$ cat config.mk
export PLATFORM = ihp-sg13g2
export DESIGN_NAME = mac_sequencer
export DESIGN_NICKNAME = d
export VERILOG_FILES = /design/src/rtl/mac_sequencer.sv
export SDC_FILE = /design/constraint.sdc
export NUM_CORES = 1
export LEC_CHECK = 0
export BUFFER_PORTS_ARGS = -buffer_cell sg13g2_buf_1
export CAP_MARGIN = 5
export CORE_MARGIN = 22
export CORE_UTILIZATION = 55
export DETAILED_ROUTE_END_ITERATION = 8
export GPL_ROUTABILITY_DRIVEN = 0
export GPL_TIMING_DRIVEN = 0
export PLACE_DENSITY = 0.81
export RECOVER_POWER = 100
export SLEW_MARGIN = 20
export SYNTH_ARGS = -nofsm -noshare
export SYNTH_HDL_FRONTEND = slang
export SYNTH_SLANG_ARGS = --single-unit
$ cat constraint.sdc
create_clock -name clk -period 1.7 [get_ports clk]
set_input_delay 0.255 -clock clk [delete_from_list [all_inputs] [get_ports clk]]
set_output_delay 0.255 -clock clk [all_outputs]
set_load 0.02 [all_outputs]
$ cat src/rtl/mac_sequencer.sv
// Control sequencer for one MAC lane: handshakes operand pairs, launches the
// multiplier, strobes the two-phase accumulator and tracks completed pairs.
module mac_sequencer #(
    parameter int LEN_W = 8
) (
    input  logic             clk,
    input  logic             reset,
    input  logic             start,
    input  logic [LEN_W-1:0] length,
    input  logic             abort,
    input  logic             in_valid,
    output logic             in_ready,
    output logic             mul_start,
    input  logic             mul_done,
    output logic             add,
    output logic             acc_clr,
    output logic             busy,
    output logic             done,
    output logic [LEN_W-1:0] count
);

    typedef enum logic [2:0] {
        IDLE,
        CLEAR,
        WAIT_IN,
        MUL_GO,
        MUL_WAIT,
        ADD_HI,
        ADD_LO,
        DONE
    } state_t;

    state_t           state_reg, state_next;
    logic [LEN_W-1:0] len_reg, len_next;
    logic [LEN_W-1:0] count_reg, count_next;
    logic             zero_job;

    logic in_ready_reg, in_ready_next;
    logic mul_start_reg, mul_start_next;
    logic add_reg, add_next;
    logic acc_clr_reg, acc_clr_next;
    logic busy_reg, busy_next;
    logic done_reg, done_next;

    // State, bookkeeping and output flops; outputs are registered copies of
    // the decode of the upcoming state so `add` never glitches downstream.
    always_ff @(posedge clk or negedge reset) begin
        if (!reset) begin
            state_reg     <= IDLE;
            len_reg       <= '0;
            count_reg     <= '0;
            in_ready_reg  <= 1'b0;
            mul_start_reg <= 1'b0;
            add_reg       <= 1'b0;
            acc_clr_reg   <= 1'b0;
            busy_reg      <= 1'b0;
            done_reg      <= 1'b0;
        end else begin
            state_reg     <= state_next;
            len_reg       <= len_next;
            count_reg     <= count_next;
            in_ready_reg  <= in_ready_next;
            mul_start_reg <= mul_start_next;
            add_reg       <= add_next;
            acc_clr_reg   <= acc_clr_next;
            busy_reg      <= busy_next;
            done_reg      <= done_next;
        end
    end

    always_comb begin
        state_next = state_reg;
        len_next   = len_reg;
        count_next = count_reg;
        zero_job   = 1'b0;
        // Abort wins over everything while a job is active; count is left alone.
        if (abort && state_reg != IDLE && state_reg != DONE) begin
            state_next = IDLE;
        end else begin
            case (state_reg)
                IDLE: begin
                    if (start) begin
                        len_next   = length;
                        count_next = '0;
                        if (length == '0) begin
                            state_next = DONE;
                            zero_job   = 1'b1;
                        end else begin
                            state_next = CLEAR;
                        end
                    end
                end
                CLEAR:    state_next = WAIT_IN;
                WAIT_IN:  if (in_valid) state_next = MUL_GO;
                MUL_GO:   state_next = MUL_WAIT;
                MUL_WAIT: if (mul_done) state_next = ADD_HI;
                ADD_HI:   state_next = ADD_LO;
                ADD_LO: begin
                    count_next = count_reg + LEN_W'(1);
                    state_next = (count_next == len_reg) ? DONE : WAIT_IN;
                end
                DONE:     state_next = IDLE;
                default:  state_next = IDLE;
            endcase
        end
    end

    always_comb begin
        in_ready_next  = (state_next == WAIT_IN);
        mul_start_next = (state_next == MUL_GO);
        add_next       = (state_next == ADD_HI);
        // A zero-length job still clears the accumulator, in its DONE cycle.
        acc_clr_next   = (state_next == CLEAR) || zero_job;
        busy_next      = (state_next != IDLE) && (state_next != DONE);
        done_next      = (state_next == DONE);
    end

    assign in_ready  = in_ready_reg;
    assign mul_start = mul_start_reg;
    assign add       = add_reg;
    assign acc_clr   = acc_clr_reg;
    assign busy      = busy_reg;
    assign done      = done_reg;
    assign count     = count_reg;

endmodule

==> results of run 1 <==
[cells by family (layout without fill, tap and decap cells)]
| logic type | after synthesis | after routing | share of synthesized area |
|---|---|---|---|
| compound gates | 19 | 19 | 0.0814 |
| xor+xnor | 12 | 12 | 0.0711 |
| buf+inv | 12 | 57 | 0.0385 |
| flops | 25 | 25 | 0.500 |
| mux | 12 | 12 | 0.0888 |
| simple gates | 57 | 57 | 0.221 |
[cell usage in the layout (no fill, tap or decap), types with 5 or more instances in the layout]
cell / Yosys / final
o21ai_1: 7 / 7
buf_1: 6 / 42
xor2_1: 8 / 8
buf_2: 0 / 6
nand2b_1: 6 / 6
nand2_1: 5 / 5
nor2_1: 12 / 12
nand4_1: 5 / 5
a21oi_1: 6 / 6
dfrbpq_1: 25 / 25
nand3_1: 7 / 7
inv_1: 5 / 8
mux2_1: 12 / 12
[worst max path at each step]
stage                       to  startpoint  depth (start not counted)  slack (ps)
after floorplan           done    count[0]                          6         290
after CTS                 busy    count[0]                          7         120
after global placement    done    count[0]                          6         240
final                     done    count[0]                          7          90
after detailed placement  done    count[0]                          7          30
after global routing      busy    count[0]                          7           7
[final cells by class]
type / instances / area share
sequential: 25 / 0.441
timing repair buffer: 37 / 0.0974
multi-input combinational: 100 / 0.408
buffer: 7 / 0.0209
clock inverter: 3 / 0.00589
clock buffer: 5 / 0.0164
inverter: 5 / 0.00981
[worst max-delay path, cell delays in order (launching register included)]
cell	delay, ps
dfrbpq_1	200
buf_4	90
buf_1	180
and3_1	240
nand4_1	190
mux2_1	170
or4_1	280
a221oi_1	130
[per-stage QoR]
stage / hold WS [ps] / cells
6_report: 237 / 182
5_1_grt: 206 / 182
4_1_cts: 231 / 182
3_5_place_dp: 322 / 173
3_3_place_gp: 317 / 164
2_1_floorplan: 307 / 137
[metal layers]
metal   up-vias  part of all wire
Metal1      589                 -
Metal2      528              0.54
Metal3       45              0.42
Metal4        0             0.042
Metal5        -                 0
[report_power, final]
part           internal (uW)  switching, uW
Sequential              1070           91.0
Clock                   64.5            125
Combinational            346            357
[what timing repair did]
action,in CTS,in global routing
resized for setup,0,1
pin swaps,0,0
setup endpoints to repair,1,4
hold endpoints to repair,0,0
setup buffers,1,0
==> metrics.log, run 1 <==
[metrics] min-delay src: length[1]
[metrics] largest vdd supply drop: 4.53 mV
[metrics] largest cells by area after synthesis: dfrbpq_1 50%, mux2_1 8.9%, xor2_1 4.7%
[metrics] sink of the worst hold path: len_reg[1]
[metrics] Pleak: 0.104 uW
[metrics] Final Hold Fails: 0
[metrics] most numerous cell types in the synthesized netlist: 25 x dfrbpq_1, 12 x mux2_1, 12 x nor2_1
[metrics] critical path fanouts, max: 8
[metrics] all-layer global routing usage: 0.0562
[metrics] Avg Cell Area, Syn: 17.9 um2
[metrics] dominant cell type by area after synthesis: dfrbpq_1
[metrics] area growth from synthesis to final layout: 13.2%
[metrics] worst hold path type: in2reg
[metrics] number of hold-repair buffers added at the cts stage: 0
[metrics] worst setup slack for register-to-register paths: 90 ps
[metrics] fraction of layout cells with a size suffix above 1: 0.0385
[metrics] total negative setup slack: 0 ps
[metrics] drt total wl: 4640 um
[metrics] number of synthesized register bits: 25
[metrics] PnR Total Power: 2060 uW
[metrics] number of different library cells in the post-synthesis netlist: 27
[metrics] diodes inserted: 0
[metrics] CTS buffer count: 5
[metrics] pins over their fanout limit: 0
[metrics] Metal3 track demand over resource in global routing: 0.0814
[metrics] antenna violation net count after detailed routing: 0
[metrics] Period minus WS final: 1610 ps
[metrics] top-count cell post-synth: dfrbpq_1
[metrics] maximum frequency from static timing analysis: 622 MHz
[metrics] status: finished clean
[metrics] total number of H-tree levels: 2
[metrics] worst skew pair latency: 210 ps
[metrics] total standard cell area after synthesis: 2450 um2
[metrics] instance area after placement: 2710 um2
[metrics] Post-Place Worst Slack: 29.3 ps
[metrics] utilization after layout: 0.652
[metrics] vias in the first global route: 1123
[metrics] signal arrival time at the worst endpoint: 1680 ps
[metrics] critical path required time: 1770 ps
[metrics] final net count: 195
[metrics] critical path startpoint category: flop
[metrics] total overflow reported by the global router: 0
[metrics] multi-input combinational cell area: 1130 um2
[metrics] final critical-path setup slack: 92.0 ps
[metrics] number of antenna violations at the first check in global routing: 0
[metrics] wire length per cell after detailed routing: 25.5 um
[metrics] maxcap violations: 0
[metrics] Final setup violation count: 0
[metrics] area share of the leading cell type in the synthesized netlist: 0.500
[metrics] number of iterations in the first detailed-routing pass: 4
[metrics] transition time at the pin with the least slew margin: 277 ps
[metrics] full die area: 12300 um2
[metrics] pin count of the biggest net entering global routing: 9
[metrics] DRC: 0
[metrics] vertical die dimension: 111 um
[metrics] overall die width: 111 um
[metrics] kind of capture point of the worst setup path: flop
[metrics] I/O pin count: 28
[metrics] Starting Density: 0.576
[metrics] number of fillers in the final layout: 225
[metrics] Taps Inserted: 0
[metrics] CTS sink count: 25
[metrics] number of synthesis warnings: 1
[metrics] wire length of the first global-routing pass: 7420 um
[metrics] RSZ-0062 raised after global routing: false
[metrics] depth of the worst hold-timing path: 2
[metrics] area of the core region: 4260 um2
[metrics] sum of routed wire segments on Metal2: 2510 um
[metrics] Metal2 track demand over resource: 0.153
[metrics] pins over their slew limit: 0
[metrics] Cells after Synth: 137
[metrics] post-synthesis sequential area ratio: 0.500
[metrics] Worst Setup Path Type: reg2reg
[metrics] Routed Metal4 length: 194 um
[metrics] I/O Buffers: 27
[metrics] global-route track usage on Metal4: 0.000396
[metrics] top flip-flop cell by instance count after synthesis: dfrbpq_1
[metrics] via count: 1162
[metrics] period utilization: 0.946
[metrics] post-DP HPWL: 3690 um
[metrics] Clk pin slew, worst setup/hold paths: 80 ps
[metrics] CTS Root Cell: buf_2
[metrics] Clock Skews: 10.9 ps
[metrics] combined flip-flop and latch cell area: 1220 um2
[metrics] grt peak-use layer: Metal2
[metrics] tightest slew margin relative to the limit: 0.889
[metrics] endpoint of the worst register-to-register path: done
[metrics] clock tree from TritonCTS: done
[metrics] violation count after the first detailed-route iteration: 80
[metrics] post-synthesis net count: 151
[metrics] Finished Cell Area: 2770 um2
[metrics] launch point of the worst reg-to-reg path: count[0]
[metrics] Register-to-Register Path Depth: 7
[metrics] routed length on Metal3: 1940 um
[metrics] routed vias/inst: 6.38
[metrics] P per Cell Area: 741 nW/um2
[metrics] number of placement rows: 17
[metrics] CTS Buffer Depth: 2
No activity file was read; power rests on OpenSTA's default activity.
==> inputs of run 2 (changes only) <==
- CELL_PAD_IN_SITES_DETAIL_PLACEMENT: default -> 0
- CELL_PAD_IN_SITES_GLOBAL_PLACEMENT: default -> 2
- CORE_UTILIZATION: 55 -> 37
==> metrics.log, run 2 (same netlist as run 1, synthesis figures left out) <==
[metrics] status: finished clean
[metrics] min-delay src: length[0]
[metrics] ordered cell list for the critical path: buf_8 -> buf_2 -> and3_2 -> nand4_1 -> mux2_1 -> or4_1 -> a221oi_1
[metrics] RSZ-0062 raised after global routing: false
[metrics] clock tree from TritonCTS: done
[metrics] Final Hold Fails: 0 (unchanged)
[metrics] total number of H-tree levels: 2 (unchanged)
[metrics] pins over their fanout limit: 0 (unchanged)
[metrics] Post-Route Hold Slack: 256 ps (+19.3 ps)
[metrics] crit path max-delay cell type: or4_1
[metrics] top library cells by usage in the layout, fill and taps aside: 41 x buf_1, 25 x dfrbpq_1, 12 x nor2_1, 12 x mux2_1
[metrics] post-DP HPWL: 3800 um (+3.0%)
[metrics] tightest slew margin relative to the limit: 0.888 (-0.00119)
[metrics] CP delay by family, top: simple AND/OR/NAND/NOR gates
[metrics] kind of capture point of the worst setup path: flop
[metrics] diodes inserted: 0 (unchanged)
[metrics] launch point of the worst reg-to-reg path: count[0]
[metrics] Clock Skews: 2.32 ps (-8.54 ps)
[metrics] number of antenna violations at the first check in global routing: 0 (unchanged)
[metrics] signal arrival time at the worst endpoint: 1590 ps (-90 ps)
[metrics] total overflow reported by the global router: 0 (unchanged)
[metrics] wire length per cell after detailed routing: 26.9 um (+5.5%)
[metrics] Final setup violation count: 0 (unchanged)
[metrics] Taps Inserted: 0 (unchanged)
[metrics] Routed Metal4 length: 92 um (-53%)
[metrics] number of fillers in the final layout: 414 (+84%)
[metrics] worst skew pair latency: 200 ps (about the same)
[metrics] DRC: 0 (unchanged)
[metrics] all-layer global routing usage: 0.0445 (-0.0117)
[metrics] full die area: 15700 um2 (+28%)
[metrics] pin count of the biggest net entering global routing: 9 (unchanged)
[metrics] vias in the first global route: 1154 (+2.8%)
[metrics] antenna violation net count after detailed routing: 0 (unchanged)
[metrics] sum of routed wire segments on Metal2: 2590 um (+3.4%)
[metrics] largest vdd supply drop: 3.38 mV (-25%)
[metrics] combined buffer and inverter count along the critical path: 2 (unchanged)
[metrics] Worst Setup Path Type: reg2reg
[metrics] Clk pin slew, worst setup/hold paths: 50 ps (-30 ps)
[metrics] via count: 1102 (-5.2%)
[metrics] wire length of the first global-routing pass: 7530 um (+1.5%)
[metrics] fraction of layout cells with a size suffix above 1: 0.0442 (+0.00574)
[metrics] Pleak: 0.234 uW (+120%)
[metrics] maxcap violations: 0 (unchanged)
[metrics] number of hold-repair buffers added at the cts stage: 0 (unchanged)
[metrics] routed vias/inst: 6.09 (-4.6%)
[metrics] number of iterations in the first detailed-routing pass: 4 (unchanged)
[metrics] critical path startpoint category: flop
[metrics] period utilization: 0.900 (-0.0463)
[metrics] pins over their slew limit: 0 (unchanged)
[metrics] vertical die dimension: 125 um (+13%)
[metrics] critical path fanouts, max: 8 (unchanged)
[metrics] critical path required time: 1760 ps (about the same)
[metrics] maximum frequency from static timing analysis: 654 MHz (+5.1%)
[metrics] CTS buffer count: 5 (unchanged)
[metrics] total negative setup slack: 0 ps (unchanged)
[metrics] final net count: 194 (-0.51%)
[metrics] launching element of the worst setup path: count[0]
[metrics] area growth from synthesis to final layout: 14.4%
[metrics] Critical Path Max Stage Delay: 290 ps (about the same)
[metrics] CTS Buffer Depth: 2 (unchanged)
[metrics] I/O pin count: 28 (unchanged)
[metrics] violation count after the first detailed-route iteration: 50 (-38%)
[metrics] overall die width: 125 um (+13%)
[metrics] I/O Buffers: 27 (unchanged)
[metrics] drt total wl: 4870 um (+4.9%)
[metrics] most common cell after layout, fill and taps aside: buf_1
[metrics] number of placement rows: 21 (+4)
[metrics] Period minus WS final: 1530 ps (-78.7 ps)
[metrics] routed length on Metal3: 2180 um (+13%)
[metrics] Starting Density: 0.381 (-0.195)
[metrics] P per Cell Area: 756 nW/um2 (+2.1%)
[metrics] transition time at the pin with the least slew margin: 280 ps (+2.99 ps)
[metrics] CTS sink count: 25 (unchanged)
[metrics] CTS Root Cell: buf_4
[metrics] worst hold path type: in2reg
[metrics] area of the core region: 6440 um2 (+51%)
run 2: repair_timing:
action	CTS	global route
setup endpoints to repair	1	1
resized for setup	0	1
setup buffers	1	0
run 2: stage by stage:
step                setup slack (ps)  instance area (um2)  total power, uW  std cells  utilization
floorplan                        291                 2450             1700        137            -
global placement                 191                 2650             1850        164        0.411
detailed placement             -2.03                 2710             1890        172        0.420
CTS                             94.7                 2800             2140        181        0.435
global route                    47.1                 2800             2240        181        0.435
finish                           171                 2800             2120        181        0.435
run 2: area by class of cell:
cell class | instances | area, um2 | area share
plain buffers | 7 | 67.1 | 0.0239
clock inverters | 3 | 16.3 | 0.00583
clock buffers | 5 | 72.6 | 0.0259
multi-input cells | 100 | 1130 | 0.404
repair buffers | 36 | 263 | 0.0939
inverters | 5 | 27.2 | 0.00971
flip-flops and latches | 25 | 1220 | 0.437
run 2: path summary, 6_finish.rpt:
path	slack (ps)	cells after the start	to
max	170	7	done
min	260	2	len_reg[0]
max reg2reg	170	7	done
min reg2reg	330	1	len_reg[0]
max in group asynchronous	770	4	len_reg[7]
min in group asynchronous	360	2	count[6]
run 2: worst register-to-register path: stages (launching register included):
cell and delay (ps):
dfrbpq_1 210, buf_8 80, buf_2 110, and3_2 200, nand4_1 180, mux2_1 180, or4_1 290, a221oi_1 140
run 2: power breakdown:
part           switching, uW  internal, uW
clock                    136           114
sequential              95.6          1080
combinational            344           353
run 2: routing by layer:
metal | vias to the layer above | track usage | share of wire
Metal1 | 588 | - | -
Metal2 | 497 | 0.114 | 0.53
Metal3 | 17 | 0.0698 | 0.45
Metal4 | 0 | 0 | 0.019
Metal5 | - | 0 | 0
==> inputs of run 3 (changes only) <==
- clock period: 1.7 -> 1.5 ns (I/O delays scaled with it)
==> metrics.log, run 3 (same netlist as run 1, synthesis figures left out) <==
[metrics] Finished Cell Area: 2850 um2 (+1.8%)
[metrics] number of placement rows: 21 (unchanged)
[metrics] worst skew pair latency: 200 ps (about the same)
[metrics] PnR Total Power: 2430 uW (+14%)
[metrics] utilization after layout: 0.443 (+0.00789)
[metrics] clock tree from TritonCTS: done
[metrics] status: finished clean
[metrics] worst setup slack for register-to-register paths: 100 ps (-70 ps)
[metrics] P per Cell Area: 850 nW/um2 (+12%)
[metrics] total overflow reported by the global router: 0 (unchanged)
[metrics] Worst Setup Path Type: reg2reg
[metrics] overall die width: 125 um (unchanged)
[metrics] total number of H-tree levels: 2 (unchanged)
[metrics] instance area after placement: 2710 um2 (unchanged)
[metrics] antenna violation net count after detailed routing: 0 (unchanged)
[metrics] maxcap violations: 0 (unchanged)
[metrics] maximum frequency from static timing analysis: 713 MHz (+9.1%)
[metrics] diodes inserted: 0 (unchanged)
[metrics] largest vdd supply drop: 3.90 mV (+15%)
[metrics] number of antenna violations at the first check in global routing: 0 (unchanged)
[metrics] Final setup violation count: 0 (unchanged)
[metrics] number of hold-repair buffers added at the cts stage: 0 (unchanged)
[metrics] DRC: 0 (unchanged)
[metrics] top library cells by usage in the layout, fill and taps aside: 43 x buf_1, 24 x dfrbpq_1, 12 x nor2_1, 12 x mux2_1
[metrics] wire length of the first global-routing pass: 7560 um (+0.39%)
[metrics] Final Hold Fails: 0 (unchanged)
[metrics] I/O pin count: 28 (unchanged)
[metrics] signal arrival time at the worst endpoint: 1480 ps (-110 ps)
[metrics] full die area: 15700 um2 (unchanged)
[metrics] vias in the first global route: 1157 (+0.26%)
[metrics] number of iterations in the first detailed-routing pass: 4 (unchanged)
[metrics] critical path required time: 1580 ps (-180 ps)
[metrics] drt total wl: 4980 um (+2.4%)
[metrics] Starting Density: 0.381 (unchanged)
[metrics] fraction of layout cells with a size suffix above 1: 0.0703 (+0.0261)
[metrics] CTS sink count: 25 (unchanged)
[metrics] pins over their slew limit: 0 (unchanged)
[metrics] Clk pin slew, worst setup/hold paths: 50 ps (about the same)
[metrics] all-layer global routing usage: 0.0447 (+0.000130)
[metrics] kind of capture point of the worst setup path: flop
[metrics] Clock Skews: 2.69 ps (+0.369 ps)
[metrics] wire length per cell after detailed routing: 26.9 um (+0.17%)
[metrics] final net count: 198 (+2.1%)
[metrics] area of the core region: 6440 um2 (unchanged)
[metrics] tightest slew margin relative to the limit: 0.886 (-0.00259)
[metrics] critical path startpoint category: flop
[metrics] post-DP HPWL: 3800 um (unchanged)
[metrics] Register-to-Register Path Depth: 6 (-1)
[metrics] Period minus WS final: 1400 ps (-128 ps)
[metrics] routed vias/inst: 6.11 (+0.32%)
[metrics] violation count after the first detailed-route iteration: 48 (-4.0%)
[metrics] transition time at the pin with the least slew margin: 287 ps (+6.50 ps)
[metrics] CTS buffer count: 5 (unchanged)
[metrics] via count: 1130 (+2.5%)
[metrics] Taps Inserted: 0 (unchanged)
[metrics] launching element of the worst setup path: count[2]
[metrics] I/O Buffers: 27 (unchanged)
[metrics] vertical die dimension: 125 um (unchanged)
[metrics] CTS Root Cell: buf_4
[metrics] CTS Buffer Depth: 2 (unchanged)
[metrics] multi-input combinational cell area: 1140 um2 (+0.96%)
[metrics] endpoint of the worst register-to-register path: state_reg[0]
[metrics] period utilization: 0.934 (+0.0348)
[metrics] most common cell after layout, fill and taps aside: buf_1
[metrics] critical path fanouts, max: 6 (-2)
[metrics] worst hold path type: in2reg
[metrics] number of fillers in the final layout: 418 (+0.97%)
[metrics] combined flip-flop and latch cell area: 1230 um2 (+0.15%)
[metrics] area growth from synthesis to final layout: 16.4%
[metrics] crit path to: state_reg[0]
[metrics] pin count of the biggest net entering global routing: 9 (unchanged)
[metrics] total negative setup slack: 0 ps (unchanged)
[metrics] launch point of the worst reg-to-reg path: count[2]
[metrics] pins over their fanout limit: 0 (unchanged)
[metrics] Pleak: 0.231 uW (-1.2%)
-- run 3: cell count changes in the layout (fill, tap and decap cells not counted) --
cell,change
buf_2,+1
dfrbpq_2,+1
buf_4,+1
a21oi_1,-2
a21oi_2,+2
dfrbpq_1,-1
buf_1,+2
-- run 3: timing repair --
action                     CTS  global route
setup endpoints to repair    8            11
cloned                       0             0
setup buffers                1             5
resized for setup            4             6
pin swaps                    1             1
-- run 3: worst min path at each step --
stage / depth (start not counted) / start / to
floorplan: 1 / len_reg[0] / len_reg[0]
global placement: 1 / count[6] / count[6]
detailed placement: 1 / len_reg[7] / len_reg[7]
CTS: 2 / length[6] / len_reg[6]
global route: 2 / length[0] / len_reg[0]
finish: 2 / length[0] / len_reg[0]
-- run 3: stage by stage --
step / setup WS [ps] / std cells / hold WS [ps]
after floorplan: 91.1 / 137 / 307
after global placement: -9.08 / 164 / 318
after detailed placement: -202 / 172 / 320
after CTS: 12.2 / 181 / 220
after global routing: -9.19 / 185 / 217
final: 98.4 / 185 / 226
-- run 3: per-layer routing --
metal	wire length, um	GRT usage
Metal4	65	0
Metal2	2700	0.114
Metal3	2220	0.0698
Metal5	0	0
-- run 3: cell type report --
cell class / instances / share of cell area
flip-flops and latches: 25 / 0.430
inverters: 5 / 0.00954
multi-input cells: 100 / 0.401
repair buffers: 41 / 0.114
clock inverters: 3 / 0.00572
plain buffers: 6 / 0.0153
clock buffers: 5 / 0.0254
-- run 3: worst max-delay path: stages (launching register included) --
cell      delay (ps)
dfrbpq_1         260
and3_2           210
nand4_1          180
mux2_1           180
or4_1            270
buf_2            120
a21oi_2           60
-- run 3: power by group --
group | total (uW) | internal [uW] | switching, uW
Combinational | 808 | 409 | 400
Clock | 284 | 129 | 154
Sequential | 1330 | 1220 | 111
Total | 2430 | 1760 | 665
